<file path="src/rtl/cpu_controller.sv">
// cpu_controller: instruction register plus Moore control FSM.
// Latches one instruction when idle and start is high, decodes it and steps
// the datapath through register read, ALU and writeback. Every output is a
// function of the FSM state and the latched instruction only.
module cpu_controller (
   input  logic        clk,
   input  logic        rst_n,
   input  logic        start,
   input  logic [15:0] instr,
   output logic [15:0] datapath_in,
   output logic        wb_sel,
   output logic [2:0]  w_addr,
   output logic        w_en,
   output logic [2:0]  r_addr,
   output logic        en_A,
   output logic        en_B,
   output logic [1:0]  shift_op,
   output logic        sel_A,
   output logic        sel_B,
   output logic [1:0]  ALU_op,
   output logic        en_C,
   output logic        en_status,
   output logic        waiting
);

   localparam logic [2:0] S_WAIT   = 3'd0;
   localparam logic [2:0] S_DECODE = 3'd1;
   localparam logic [2:0] S_WR_IMM = 3'd2;
   localparam logic [2:0] S_GET_A  = 3'd3;
   localparam logic [2:0] S_GET_B  = 3'd4;
   localparam logic [2:0] S_EXEC   = 3'd5;
   localparam logic [2:0] S_WB     = 3'd6;

   logic [2:0]  state_r;
   logic [2:0]  state_nx_s;
   logic [15:0] ir_r;

   // Instruction fields of the latched word.
   logic [2:0] opcode_s;
   logic [1:0] op_s;
   logic [2:0] rn_s;
   logic [2:0] rd_s;
   logic [1:0] sh_s;
   logic [2:0] rm_s;

   assign opcode_s = ir_r[15:13];
   assign op_s     = ir_r[12:11];
   assign rn_s     = ir_r[10:8];
   assign rd_s     = ir_r[7:5];
   assign sh_s     = ir_r[4:3];
   assign rm_s     = ir_r[2:0];

   // Instruction classes.
   logic is_mov_imm_s;
   logic is_mov_reg_s;
   logic is_alu_s;
   logic is_mvn_s;
   logic is_cmp_s;
   logic is_b_only_s;
   logic uses_a_s;

   assign is_mov_imm_s = (opcode_s == 3'b110) && (op_s == 2'b10);
   assign is_mov_reg_s = (opcode_s == 3'b110) && (op_s == 2'b00);
   assign is_alu_s     = (opcode_s == 3'b101);
   assign is_mvn_s     = is_alu_s && (op_s == 2'b11);
   assign is_cmp_s     = is_alu_s && (op_s == 2'b01);
   // MOV reg and MVN only need operand B; A is forced to zero in EXEC.
   assign is_b_only_s  = is_mov_reg_s || is_mvn_s;
   assign uses_a_s     = is_alu_s && !is_mvn_s;

   // Sign-extended immediate is always presented from the latched word.
   assign datapath_in = {{8{ir_r[7]}}, ir_r[7:0]};

   // State register and instruction register; IR only loads on leaving WAIT.
   always_ff @(posedge clk or negedge rst_n) begin
      if (!rst_n) begin
         state_r <= S_WAIT;
         ir_r    <= 16'h0000;
      end else begin
         state_r <= state_nx_s;
         if ((state_r == S_WAIT) && start) begin
            ir_r <= instr;
         end
      end
   end

   // Next-state sequencing for each instruction class.
   always_comb begin
      state_nx_s = S_WAIT;
      case (state_r)
         S_WAIT: begin
            if (start) state_nx_s = S_DECODE;
            else       state_nx_s = S_WAIT;
         end
         S_DECODE: begin
            if (is_mov_imm_s)     state_nx_s = S_WR_IMM;
            else if (is_b_only_s) state_nx_s = S_GET_B;
            else if (uses_a_s)    state_nx_s = S_GET_A;
            else                  state_nx_s = S_WAIT;
         end
         S_WR_IMM: state_nx_s = S_WAIT;
         S_GET_A:  state_nx_s = S_GET_B;
         S_GET_B:  state_nx_s = S_EXEC;
         S_EXEC: begin
            if (is_cmp_s) state_nx_s = S_WAIT;
            else          state_nx_s = S_WB;
         end
         S_WB:     state_nx_s = S_WAIT;
         default:  state_nx_s = S_WAIT;
      endcase
   end

   // Moore output decode; unused addresses park on Rn so they never float.
   always_comb begin
      wb_sel    = 1'b0;
      w_addr    = rn_s;
      w_en      = 1'b0;
      r_addr    = rn_s;
      en_A      = 1'b0;
      en_B      = 1'b0;
      shift_op  = 2'b00;
      sel_A     = 1'b0;
      sel_B     = 1'b0;
      ALU_op    = 2'b00;
      en_C      = 1'b0;
      en_status = 1'b0;
      waiting   = 1'b0;
      case (state_r)
         S_WAIT: begin
            waiting = 1'b1;
         end
         S_DECODE: begin
            waiting = 1'b0;
         end
         S_WR_IMM: begin
            wb_sel = 1'b1;
            w_addr = rn_s;
            w_en   = 1'b1;
         end
         S_GET_A: begin
            r_addr = rn_s;
            en_A   = 1'b1;
         end
         S_GET_B: begin
            r_addr = rm_s;
            en_B   = 1'b1;
         end
         S_EXEC: begin
            shift_op = sh_s;
            sel_A    = is_b_only_s;
            if (is_mov_reg_s) ALU_op = 2'b00;
            else              ALU_op = op_s;
            if (is_cmp_s) en_status = 1'b1;
            else          en_C      = 1'b1;
         end
         S_WB: begin
            wb_sel = 1'b0;
            w_addr = rd_s;
            w_en   = 1'b1;
         end
         default: begin
            waiting = 1'b0;
         end
      endcase
   end

endmodule
</file>
<file path="config.mk">
export PLATFORM = asap7
export DESIGN_NAME = cpu_controller
export DESIGN_NICKNAME = d
export VERILOG_FILES = /design/src/rtl/cpu_controller.sv
export SDC_FILE = /design/constraint.sdc
export NUM_CORES = 1
export LEC_CHECK = 0
export BUFFER_PORTS_ARGS = -buffer_cell BUFx2_ASAP7_75t_R
export CORE_MARGIN = 2
export CORE_UTILIZATION = 40
export CORNER = TC
export DETAILED_ROUTE_END_ITERATION = 8
export HOLD_SLACK_MARGIN = 6.0
export PLACE_DENSITY = 0.73
export RECOVER_POWER = 50
export SYNTH_ARGS = -nofsm -noshare
export SYNTH_HDL_FRONTEND = slang
export SYNTH_SLANG_ARGS = --single-unit
</file>
<file path="constraint.sdc">
# times in ps, capacitances in fF
create_clock -name clk -period 240 [get_ports clk]
set_clock_uncertainty 5 [all_clocks]
set_input_delay 12 -clock clk [delete_from_list [all_inputs] [get_ports clk]]
set_output_delay 12 -clock clk [all_outputs]
set_load 3 [all_outputs]
</file>
# --- After elaboration in Yosys (flattened, before gate mapping) ---
# Cells that the tools add are included.
# W data, S select, Z words.
op_classes:
  reduce_logical: 11
  n_mux: 21
  eq_ne: 11
op_table:
  columns: ["cell", "count"]
  rows:
  - ["$eq A3 B3 Y1 const B", 5]
  - ["$mux W3", 5]
  - ["$pmux W3 S5", 1]
  - ["$mux W1", 11]
  - ["$mux W2", 4]
  - ["$eq A3 B2 Y1 const B", 2]
  - ["$logic_and A1 B1 Y1", 6]
  - ["$eq A2 B2 Y1 const B", 2]
  - ["$eq A3 B1 Y1 const B", 1]
  - ["$logic_not A3 Y1", 1]
  - ["$eq A2 B1 Y1 const B", 1]
  - ["$logic_not A2 Y1", 1]
  - ["$reduce_or A2 Y1", 1]
  - ["$logic_not A1 Y1", 1]
  - ["$logic_or A1 B1 Y1", 1]
word_totals:
  input_bits: 19
  register_bits: 19
  output_inout_bits: 35

# --- Logic depth before layout (Yosys ltp) ---
# Gate-level depths: netlist of the first run.
depth:
  word_depth: 8
  depth_mapped: 6
  mapped_depth_nobuf: 4

# --- Worst setup path after synthesis of the first run ---
# Ideal clock, no wire load.
synth_path:
  path_type: "flip-flop to flip-flop"
  from: "register state_r[1]"
  to: "register ir_r[7]"
  setup_slack_ps: 27.0
  required_ps: 215.4
  n_path_buf: 1
  arrival_ps: 188.4
  synth_period_minus_slack_ps: 213.0
  setup_time_ps: 19.6
  path_stages_with_launch: 5
  path_cell_list: "DFFASRHQNx1 AND3x4 NAND2x2 BUFx3 AO21x1"
synth_via:
  elab_chain_len: 2
synth_lines:
  columns: ["element", "line", "text"]
  rows:
  - ["start, declared", "34", "logic [2:0] state_r;"]
  - ["start signal, assigned", "80", "state_r <= state_nx_s;"]
  - ["$logic_not A3 Y1", "81", "if ((state_r == S_WAIT) && start) begin"]
  - ["$logic_and A1 B1 Y1", "81", null]
  - ["end signal, assigned", "82", "ir_r <= instr;"]
  - ["end, declared", "36", "logic [15:0] ir_r;"]
# Every way passes these cells.
# A chain may end at the register's enable or synchronous reset.

# --- Final worst setup path of the first run ---
layout_path:
  from: "register ir_r[11]"
  to: "output sel_A"
layout_via:
  elab_chain_len: 4
  elab_cells_between_ends: 6
  cone_classes: "1 x eq/ne; 1 x mux; 4 x reduce/logical"
layout_lines:
  columns: ["element", "line", "text"]
  rows:
  - ["$eq A2 B2 Y1 / $logic_not A2 Y1 (equally long branches)", "65, 63", null]
  - ["$logic_and A1 B1 Y1, on equally long branches", "65, 63", null]
  - ["$logic_or A1 B1 Y1 (*)", "68", "assign is_b_only_s = is_mov_reg_s || is_mvn_s;"]
  - ["$mux W1 (*)", "128", "case (state_r)"]
  - ["end, declared", "18", "output logic sel_A,"]
# Mark *: on every way between the ends. The rest lies on a longest branch, timed or not.

==> results of run 1 <==
cells in the mapped netlist (2+ instances only):
cell type,number,area (sq um)
AND3x1,20,1.75
DFFASRHQNx1,19,7.20
BUFx2,18,1.31
INVx1,17,0.744
AO21x1,14,1.22
OA21x2,10,1.02
AND2x2,8,0.700
NAND2x1,8,0.700
BUFx6f,3,0.437
OR2x2,3,0.262
OR4x2,3,0.350
BUFx3,2,0.175
OA211x2,2,0.233
OA22x2,2,0.292
OR3x1,2,0.175
worst paths after layout:
check / start / end / slack (ps) / cells past startpoint
max: ir_r[11] / sel_A / -17 / 5
min: instr[12] / ir_r[12] / 7 / 4
max reg2reg: state_r[0] / ir_r[15] / 5 / 6
min reg2reg: ir_r[9] / ir_r[9] / 68 / 2
max in group asynchronous: rst_n / state_r[1] / 194 / 4
min in group asynchronous: rst_n / state_r[2] / 13 / 4
timing repair:
action	CTS	global route
cloned	0	1
gates resized for setup	27	20
hold endpoints to repair	35	1
setup buffers	14	3
hold buffers	31	1
endpoints found under the setup margin	15	20
pin swaps	5	6
routing by layer:
layer / routed length [um] / global-route usage (%) / up-vias / part of all wire (%)
M5: 24 / 2.03 / 0 / 4.8
M2: 150 / 9.83 / 867 / 30
M3: 255 / 10.9 / 148 / 51
M6: 0 / 0 / 0 / 0
M4: 66 / 2.90 / 35 / 13
M7: 0 / 0 / - / 0
M1: - / - / 647 / -
worst max-delay path: cells and delay by family (launching register included):
kind / cells / cell delay [ps]
buffers and inverters: 2 / 35
AND/OR/NAND/NOR: 2 / 68
flip-flops: 1 / 77
AO/OA/AOI/OAI: 1 / 14
sequential cells by signal, indices dropped and copies added (netlist names):
register / cells
state_r: 3
ir_r: 16
stage by stage:
step	util [%]	instances	setup TNS, ps
floorplan	-	160	0
global placement	52.2	243	0
detailed placement	52.2	243	0
CTS	64.2	292	-95.1
global route	67.1	297	-225
finish	67.1	297	-120
cell families after synthesis:
family                 synth area share, %
buffers and inverters                 15.9
AO/OA/AOI/OAI                         16.3
other                                0.494
flip-flops                            40.7
AND/OR/NAND/NOR                       26.7
power by group through the flow:
stage	clock network (uW)	logic [uW]	registers, uW
final	59.6	613	191
after CTS	59.4	575	190
after global placement	0	437	200
after detailed placement	0	439	201
after floorplan	0	374	194
after global routing	62.2	639	194
final cells by class:
type	instances	share of cell area (%)
repair buffers	107	33.7
well taps	48	4.89
tie cells	20	3.05
clock buffers	4	1.48
flip-flops and latches	19	25.1
inverters	19	3.21
multi-input cells	80	28.5
==> results.json, run 1 <==
{
  "hpwl_um": 346,
  "place_ws_ps": 18.8,
  "max_stage_delay_ps": 77,
  "grt_start_max_net_pins": 20,
  "async_flop_share_pct": 100,
  "setup.worst_path.start_class": "flip-flop",
  "routedWlPerCell_um": 1.67,
  "switchingPower_uw": 347,
  "violations": "negative setup slack",
  "critPathCaptureType": "output pin",
  "path_class": "flip-flop to output pin",
  "hp-class": "input pin to flip-flop",
  "grt_pass1_vias": 1587,
  "ir_worst_vdd_mv": 6.01,
  "yosysWarnings": 1,
  "ys_seq_area_share_pct": 40.7,
  "status": "finished with violations",
  "p_int_uw": 516,
  "io_pins": 54,
  "die_w_um": 10.7,
  "clkSinkCount": 19,
  "critPathSlowestCell": "DFFASRHQNx1",
  "final_nets": 269,
  "synth_flop_cell": "DFFASRHQNx1",
  "wirelength_um": 496,
  "die_h_um": 10.7,
  "grt_usage_pct": 5.28,
  "final_common_cell": "BUFx2",
  "num_vias": 1697,
  "avgViaCountPerCell": 5.71,
  "multi_input_area_sq_um": 8.18,
  "p_leak_uw": 0.0263,
  "drive_gt1_share_pct": 60.6,
  "worst_pin_slew_ps": 83.0,
  "fin_ws_ps": -16.9,
  "clk_pin_slew_worst_paths_ps": 32,
  "seqCellArea_sq_um": 7.20,
  "slew_headroom_pct": 74.1,
  "gp_congestion": 0.502,
  "overflow": 0,
  "cts_tree": "built",
  "setup_viol": 11,
  "holdWs_ps": 7.29,
  "drt-initial-drc-count": 44,
  "maxCapViolations": 0,
  "drc": 0,
  "worstPathArrival_ps": 240,
  "postSynthAreaPerCell_sq_um": 0.125,
  "finalCritPeriodShare_pct": 107,
  "cts_buffer_depth": 2,
  "core_sq_um": 42.7,
  "worstPathMaxFanout": 5,
  "start_util_pct": 41.5,
  "synthCells": 142,
  "worstPathRequired_ps": 223,
  "dieArea_sq_um": 114,
  "cts_buffers": 3,
  "insertion_delay_ps": 46,
  "clock.fmax_ghz": 3.89,
  "row_count": 24,
  "ys_ff_latch": 19,
  "nFillCells": 229,
  "p_comb_share_pct": 71.0,
  "antenna_cells": 0,
  "rsz0062_at_grt": "true",
  "fin_crit_ps": 257,
  "syn2layout_area_growth_pct": 61.7,
  "netSwitchingFraction_pct": 40.2,
  "first_pass_iters": 3,
  "pwr-share-clk_pct": 6.9,
  "yosys.cell_types.count": 26,
  "grt_pass1_wl_um": 771,
  "antenna_left": 0,
  "slew_viol_final": 0,
  "seqPwrFrac_pct": 22.1,
  "power.density_mw_per_mm2": 30100,
  "crit_chain": "INVx1 -> OR4x2 -> AOI21x1 -> AND2x2 -> BUFx6f",
  "power_uw": 863,
  "cts-root-buf": "BUFx2",
  "cts_max_level": 1,
  "fin_area_sq_um": 28.6,
  "io_buffer_count": 52,
  "final_cell_mix": "BUFx2, BUFx3, DFFASRHQNx1, TIEHIx1, AND3x1",
  "hold_viol_final": 0,
  "place_area_sq_um": 22.3,
  "synth_area_sq_um": 17.7
}
Note: power is estimated with default switching activity, not from simulation.
==> run 2, diff against run 1 <==
--- a/config.mk
+++ b/config.mk
@@ -6,6 +6,7 @@
 export NUM_CORES = 1
 export LEC_CHECK = 0
 export BUFFER_PORTS_ARGS = -buffer_cell BUFx2_ASAP7_75t_R
+export CAP_MARGIN = 0
 export CORE_MARGIN = 2
 export CORE_UTILIZATION = 40
 export CORNER = TC
==> constraint.sdc (replaced) <==
# times in ps, capacitances in fF
create_clock -name clk -period 260 [get_ports clk]
set_clock_uncertainty 5 [all_clocks]
set_input_delay 13 -clock clk [delete_from_list [all_inputs] [get_ports clk]]
set_output_delay 13 -clock clk [all_outputs]
set_load 3 [all_outputs]
==> results.json, run 2 (synthesis results as in run 1) <==
{
  "status": "complete, no violations",
  "hpwl_um": 354,
  "top_register": "ir_r",
  "routed.top_layer": "M5",
  "wirelength_um": 469,
  "syn2layout_area_growth_pct": 49.1,
  "antenna_left": 0,
  "largest_register_ff_count": 16,
  "wl_m2_um": 138,
  "dp.cells": 240,
  "slew_viol_final": 0,
  "cts-root-buf": "BUFx2",
  "worstPathMaxFanout": 4,
  "maxCapViolations": 0,
  "num_vias": 1583,
  "worstPathArrival_ps": 241,
  "rsz0062_at_grt": "true",
  "ir_worst_vdd_mv": 4.43,
  "clock.fmax_ghz": 3.86,
  "hold_viol_final": 0,
  "cts_max_level": 1,
  "nFillCells": 240,
  "antenna_cells": 0,
  "grt_start_max_net_pins": 20,
  "gp_congestion": 0.505,
  "first_pass_iters": 4,
  "p_leak_uw": 0.0220,
  "io_buffer_count": 52,
  "die_h_um": 10.7,
  "drc": 0,
  "grt_pass1_wl_um": 692,
  "worstPathRequired_ps": 242,
  "die_w_um": 10.7,
  "final_cell_mix": "BUFx2, DFFASRHQNx1, TIEHIx1, AND3x1, BUFx3",
  "drive_gt1_share_pct": 59.0,
  "routedWlPerCell_um": 1.63,
  "m4_length_um": 65,
  "fin_crit_ps": 259,
  "clkSinkCount": 19,
  "finalCritPeriodShare_pct": 99.5,
  "final_common_cell": "BUFx2",
  "row_count": 24,
  "cts_buffers": 3,
  "worst_pin_slew_ps": 86.1,
  "hp-class": "input pin to flip-flop",
  "m3_length_um": 235,
  "io_pins": 54,
  "fin_ws_ps": 1.22,
  "start_util_pct": 41.5,
  "layout.cells.non_filler": 287,
  "insertion_delay_ps": 45,
  "drt-initial-drc-count": 37,
  "core_sq_um": 42.7,
  "final_nets": 259,
  "clk_pin_slew_worst_paths_ps": 31,
  "fin_util_pct": 61.9,
  "overflow": 0,
  "power.density_mw_per_mm2": 26000,
  "grt_usage_pct": 4.82,
  "place_ws_ps": 24.5,
  "cts_buffer_depth": 2,
  "holdWs_ps": 7.12,
  "setup_viol": 0,
  "dieArea_sq_um": 114,
  "path_class": "flip-flop to output pin",
  "avgViaCountPerCell": 5.52,
  "slew_headroom_pct": 73.1,
  "place_area_sq_um": 22.0,
  "grt_pass1_vias": 1407,
  "top_regs": "ir_r x16, state_r x3",
  "setup.worst_path.start_class": "flip-flop",
  "critPathCaptureType": "output pin",
  "cts_tree": "built",
  "fin_area_sq_um": 26.4
}
-- run 2: changes by cell type in the layout (fill, tap and decap cells not counted) --
cell,before,now
AND2x2,6,8
BUFx12f,2,0
BUFx3,20,18
INVx2,3,4
BUFx2,71,79
BUFx6f,15,5
AND2x4,2,0
BUFx4f,2,0
AND3x2,2,0
INVx1,15,14
AND3x1,17,18
BUFx10,1,0
-- run 2: path summary, 6_finish.rpt --
| path | end | from | cells after the start | slack [ps] |
|---|---|---|---|---|
| setup / recovery | sel_A | ir_r[13] | 5 | 1 |
| hold / removal | ir_r[15] | instr[15] | 4 | 7 |
| setup reg to reg | ir_r[8] | state_r[1] | 6 | 5 |
| hold reg to reg | ir_r[4] | ir_r[4] | 2 | 67 |
| max in group asynchronous | ir_r[5] | rst_n | 4 | 211 |
| min in group asynchronous | state_r[1] | rst_n | 4 | 14 |
-- run 2: area by class of cell --
cell class / instances / area [sq um] / area share (%)
clock buffer: 4 / 0.292 / 1.10
inverter: 19 / 0.933 / 3.53
multi-input combinational: 79 / 7.95 / 30.1
sequential: 19 / 7.20 / 27.3
tap: 48 / 1.40 / 5.30
tie: 20 / 0.875 / 3.31
timing repair buffer: 98 / 7.77 / 29.4
-- run 2: layer usage --
layer  track usage (%)  vias to the layer above
M1                   -                      625
M2                8.68                      808
M3                10.0                      115
M4                3.04                       35
M5                1.70                        0
M6                   0                        0
M7                   0                        -
-- run 2: power by group --
| part | switching [uW] | internal (uW) |
|---|---|---|
| Combinational | 239 | 230 |
| Clock | 25.8 | 15.7 |
| Sequential | 31.3 | 146 |
| Total | 296 | 391 |
-- run 2: critical path: stages, from the launching register on --
cell	delay [ps]
DFFASRHQNx1	66
BUFx3	26
OR4x2	45
AOI21x1	16
AND2x2	24
BUFx6f	17
-- run 2: metrics by stage --
stage / TNS [ps] / total power, uW
finish: 0 / 687
global route: -28.0 / 714
CTS: -3.65 / 655
detailed placement: 0 / 581
global placement: 0 / 578
floorplan: 0 / 525
-- run 2: repair_timing --
action	in CTS	in global routing
pin swaps	2	3
hold buffers	22	8
resized for setup	7	13
setup endpoints to repair	14	9
endpoints found under the hold margin	35	8
setup buffers	9	4
==> run 3, diff against run 2 <==
--- a/config.mk
+++ b/config.mk
@@ -7,12 +7,14 @@
 export LEC_CHECK = 0
 export BUFFER_PORTS_ARGS = -buffer_cell BUFx2_ASAP7_75t_R
 export CAP_MARGIN = 0
+export CELL_PAD_IN_SITES_DETAIL_PLACEMENT = 0
+export CELL_PAD_IN_SITES_GLOBAL_PLACEMENT = 1
 export CORE_MARGIN = 2
-export CORE_UTILIZATION = 40
+export CORE_UTILIZATION = 37
 export CORNER = TC
 export DETAILED_ROUTE_END_ITERATION = 8
 export HOLD_SLACK_MARGIN = 6.0
-export PLACE_DENSITY = 0.73
+export PLACE_DENSITY = 0.85
 export RECOVER_POWER = 50
 export SYNTH_ARGS = -nofsm -noshare
 export SYNTH_HDL_FRONTEND = slang
==> results.json, run 3 (synthesis results as in run 1) <==
{
  "avgViaCountPerCell": 5.36,
  "critPathSlowestCell": "DFFASRHQNx1",
  "cts-root-buf": "BUFx2",
  "worstPathRequired_ps": 242,
  "m2_usage_pct": 8.11,
  "num_vias": 1548,
  "syn2layout_area_growth_pct": 47.7,
  "place_area_sq_um": 22.0,
  "grt_usage_pct": 4.38,
  "overflow": 0,
  "setup.worst_path.start_class": "flip-flop",
  "final_nets": 259,
  "clkSinkCount": 19,
  "core_sq_um": 46.3,
  "status": "complete, no violations",
  "cts_buffer_depth": 2,
  "grt_pass1_wl_um": 685,
  "antenna_cells": 0,
  "clk_pin_slew_worst_paths_ps": 34,
  "insertion_delay_ps": 46,
  "top_regs": "ir_r x16, state_r x3",
  "rsz0062_at_grt": "true",
  "fin_crit_ps": 259,
  "worst_pin_slew_ps": 82.4,
  "power.density_mw_per_mm2": 26100,
  "power_uw": 682,
  "final_common_cell": "BUFx2",
  "start_util_pct": 38.3,
  "grt.busiest_layer": "M3",
  "hp-class": "input pin to asynchronous set/reset pin",
  "place_ws_ps": 25.8,
  "die_w_um": 10.9,
  "worstPathMaxFanout": 6,
  "fin_area_sq_um": 26.2,
  "finalCritPeriodShare_pct": 99.6,
  "crit_chain": "INVx4 -> OR4x2 -> AOI21x1 -> AND2x2 -> BUFx6f",
  "hpwl_um": 338,
  "slew_headroom_pct": 74.3,
  "fin_ws_ps": 1.04,
  "grt_start_max_net_pins": 20,
  "worstPathArrival_ps": 241,
  "slew_viol_final": 0,
  "largest_register_ff_count": 16,
  "clock.fmax_ghz": 3.86,
  "wirelength_um": 444,
  "ir_worst_vdd_mv": 5.35,
  "critPathCaptureType": "output pin",
  "m3_usage_pct": 8.80,
  "dieArea_sq_um": 119,
  "hold_viol_final": 0,
  "drive_gt1_share_pct": 57.7,
  "io_pins": 54,
  "cts_max_level": 1,
  "p_leak_uw": 0.0212,
  "antenna_left": 0,
  "max_stage_delay_ps": 81,
  "maxCapViolations": 0,
  "use_m4_pct": 2.89,
  "path_class": "flip-flop to output pin",
  "path_buf_inv": 2,
  "cts_tree": "built",
  "top_register": "ir_r",
  "first_pass_iters": 3,
  "final_cell_mix": "BUFx2, DFFASRHQNx1, TIEHIx1, AND3x1, INVx1",
  "cts_buffers": 3,
  "gp_congestion": 0.502,
  "setup_viol": 0,
  "die_h_um": 10.9,
  "critPathTopFamily": "flip-flops",
  "fin_util_pct": 56.5,
  "row_count": 25,
  "io_buffer_count": 52,
  "drt-initial-drc-count": 19,
  "routedWlPerCell_um": 1.54,
  "drc": 0,
  "grt_pass1_vias": 1408
}
run 3: final cells by class:
type / count / area, sq um
Inverter: 19 / 0.889
Clock buffer: 4 / 0.423
Fill cell: 272 / 20.1
Multi-Input combinational cell: 79 / 7.74
Tap cell: 50 / 1.46
Tie cell: 20 / 0.875
Timing Repair Buffer: 98 / 7.58
Sequential cell: 19 / 7.20
run 3: stage by stage:
stage	hold slack (ps)	instances	TNS, ps
2_1_floorplan	-13.2	160	0
5_1_grt	6.44	289	-49.1
6_report	9.95	289	0
4_1_cts	6.17	283	0
3_5_place_dp	22.8	241	0
3_3_place_gp	23.6	241	0
run 3: timing repair:
action                     in CTS  in global routing
pin swaps                       5                  0
hold buffers                   30                  2
hold endpoints to repair       35                  2
setup endpoints to repair      13                 10
setup buffers                   8                  4
gates resized for setup         7                  4
run 3: worst min-delay path, stage by stage:
cell and delay, ps:
BUFx2 13, BUFx2 16, BUFx2 16, BUFx2 43
run 3: path summary, 6_finish.rpt:
check / slack (ps) / to / start / cells past startpoint
max in group asynchronous: 213 / state_r[1] / rst_n / 4
worst max-delay path: 1 / sel_A / ir_r[12] / 5
worst max register to register: 17 / ir_r[1] / state_r[1] / 5
worst min register to register: 66 / ir_r[9] / ir_r[9] / 2
worst min-delay path: 10 / state_r[2] / rst_n / 4
min in group clk: 10 / ir_r[1] / instr[1] / 4
run 3: metal layers:
metal | vias up | wire length [um]
M7 | - | 0
M6 | 0 | 0
M5 | 0 | 22
M4 | 35 | 54
M3 | 93 | 222
M2 | 795 | 146
M1 | 625 | -
run 3: power by group:
group	switching [uW]	internal (uW)	total [uW]	leakage, uW
Sequential	26.6	145	172	0.00325
Clock	27.6	28.0	55.6	0.000512
Combinational	236	219	455	0.0174
Total	290	392	682	0.0212
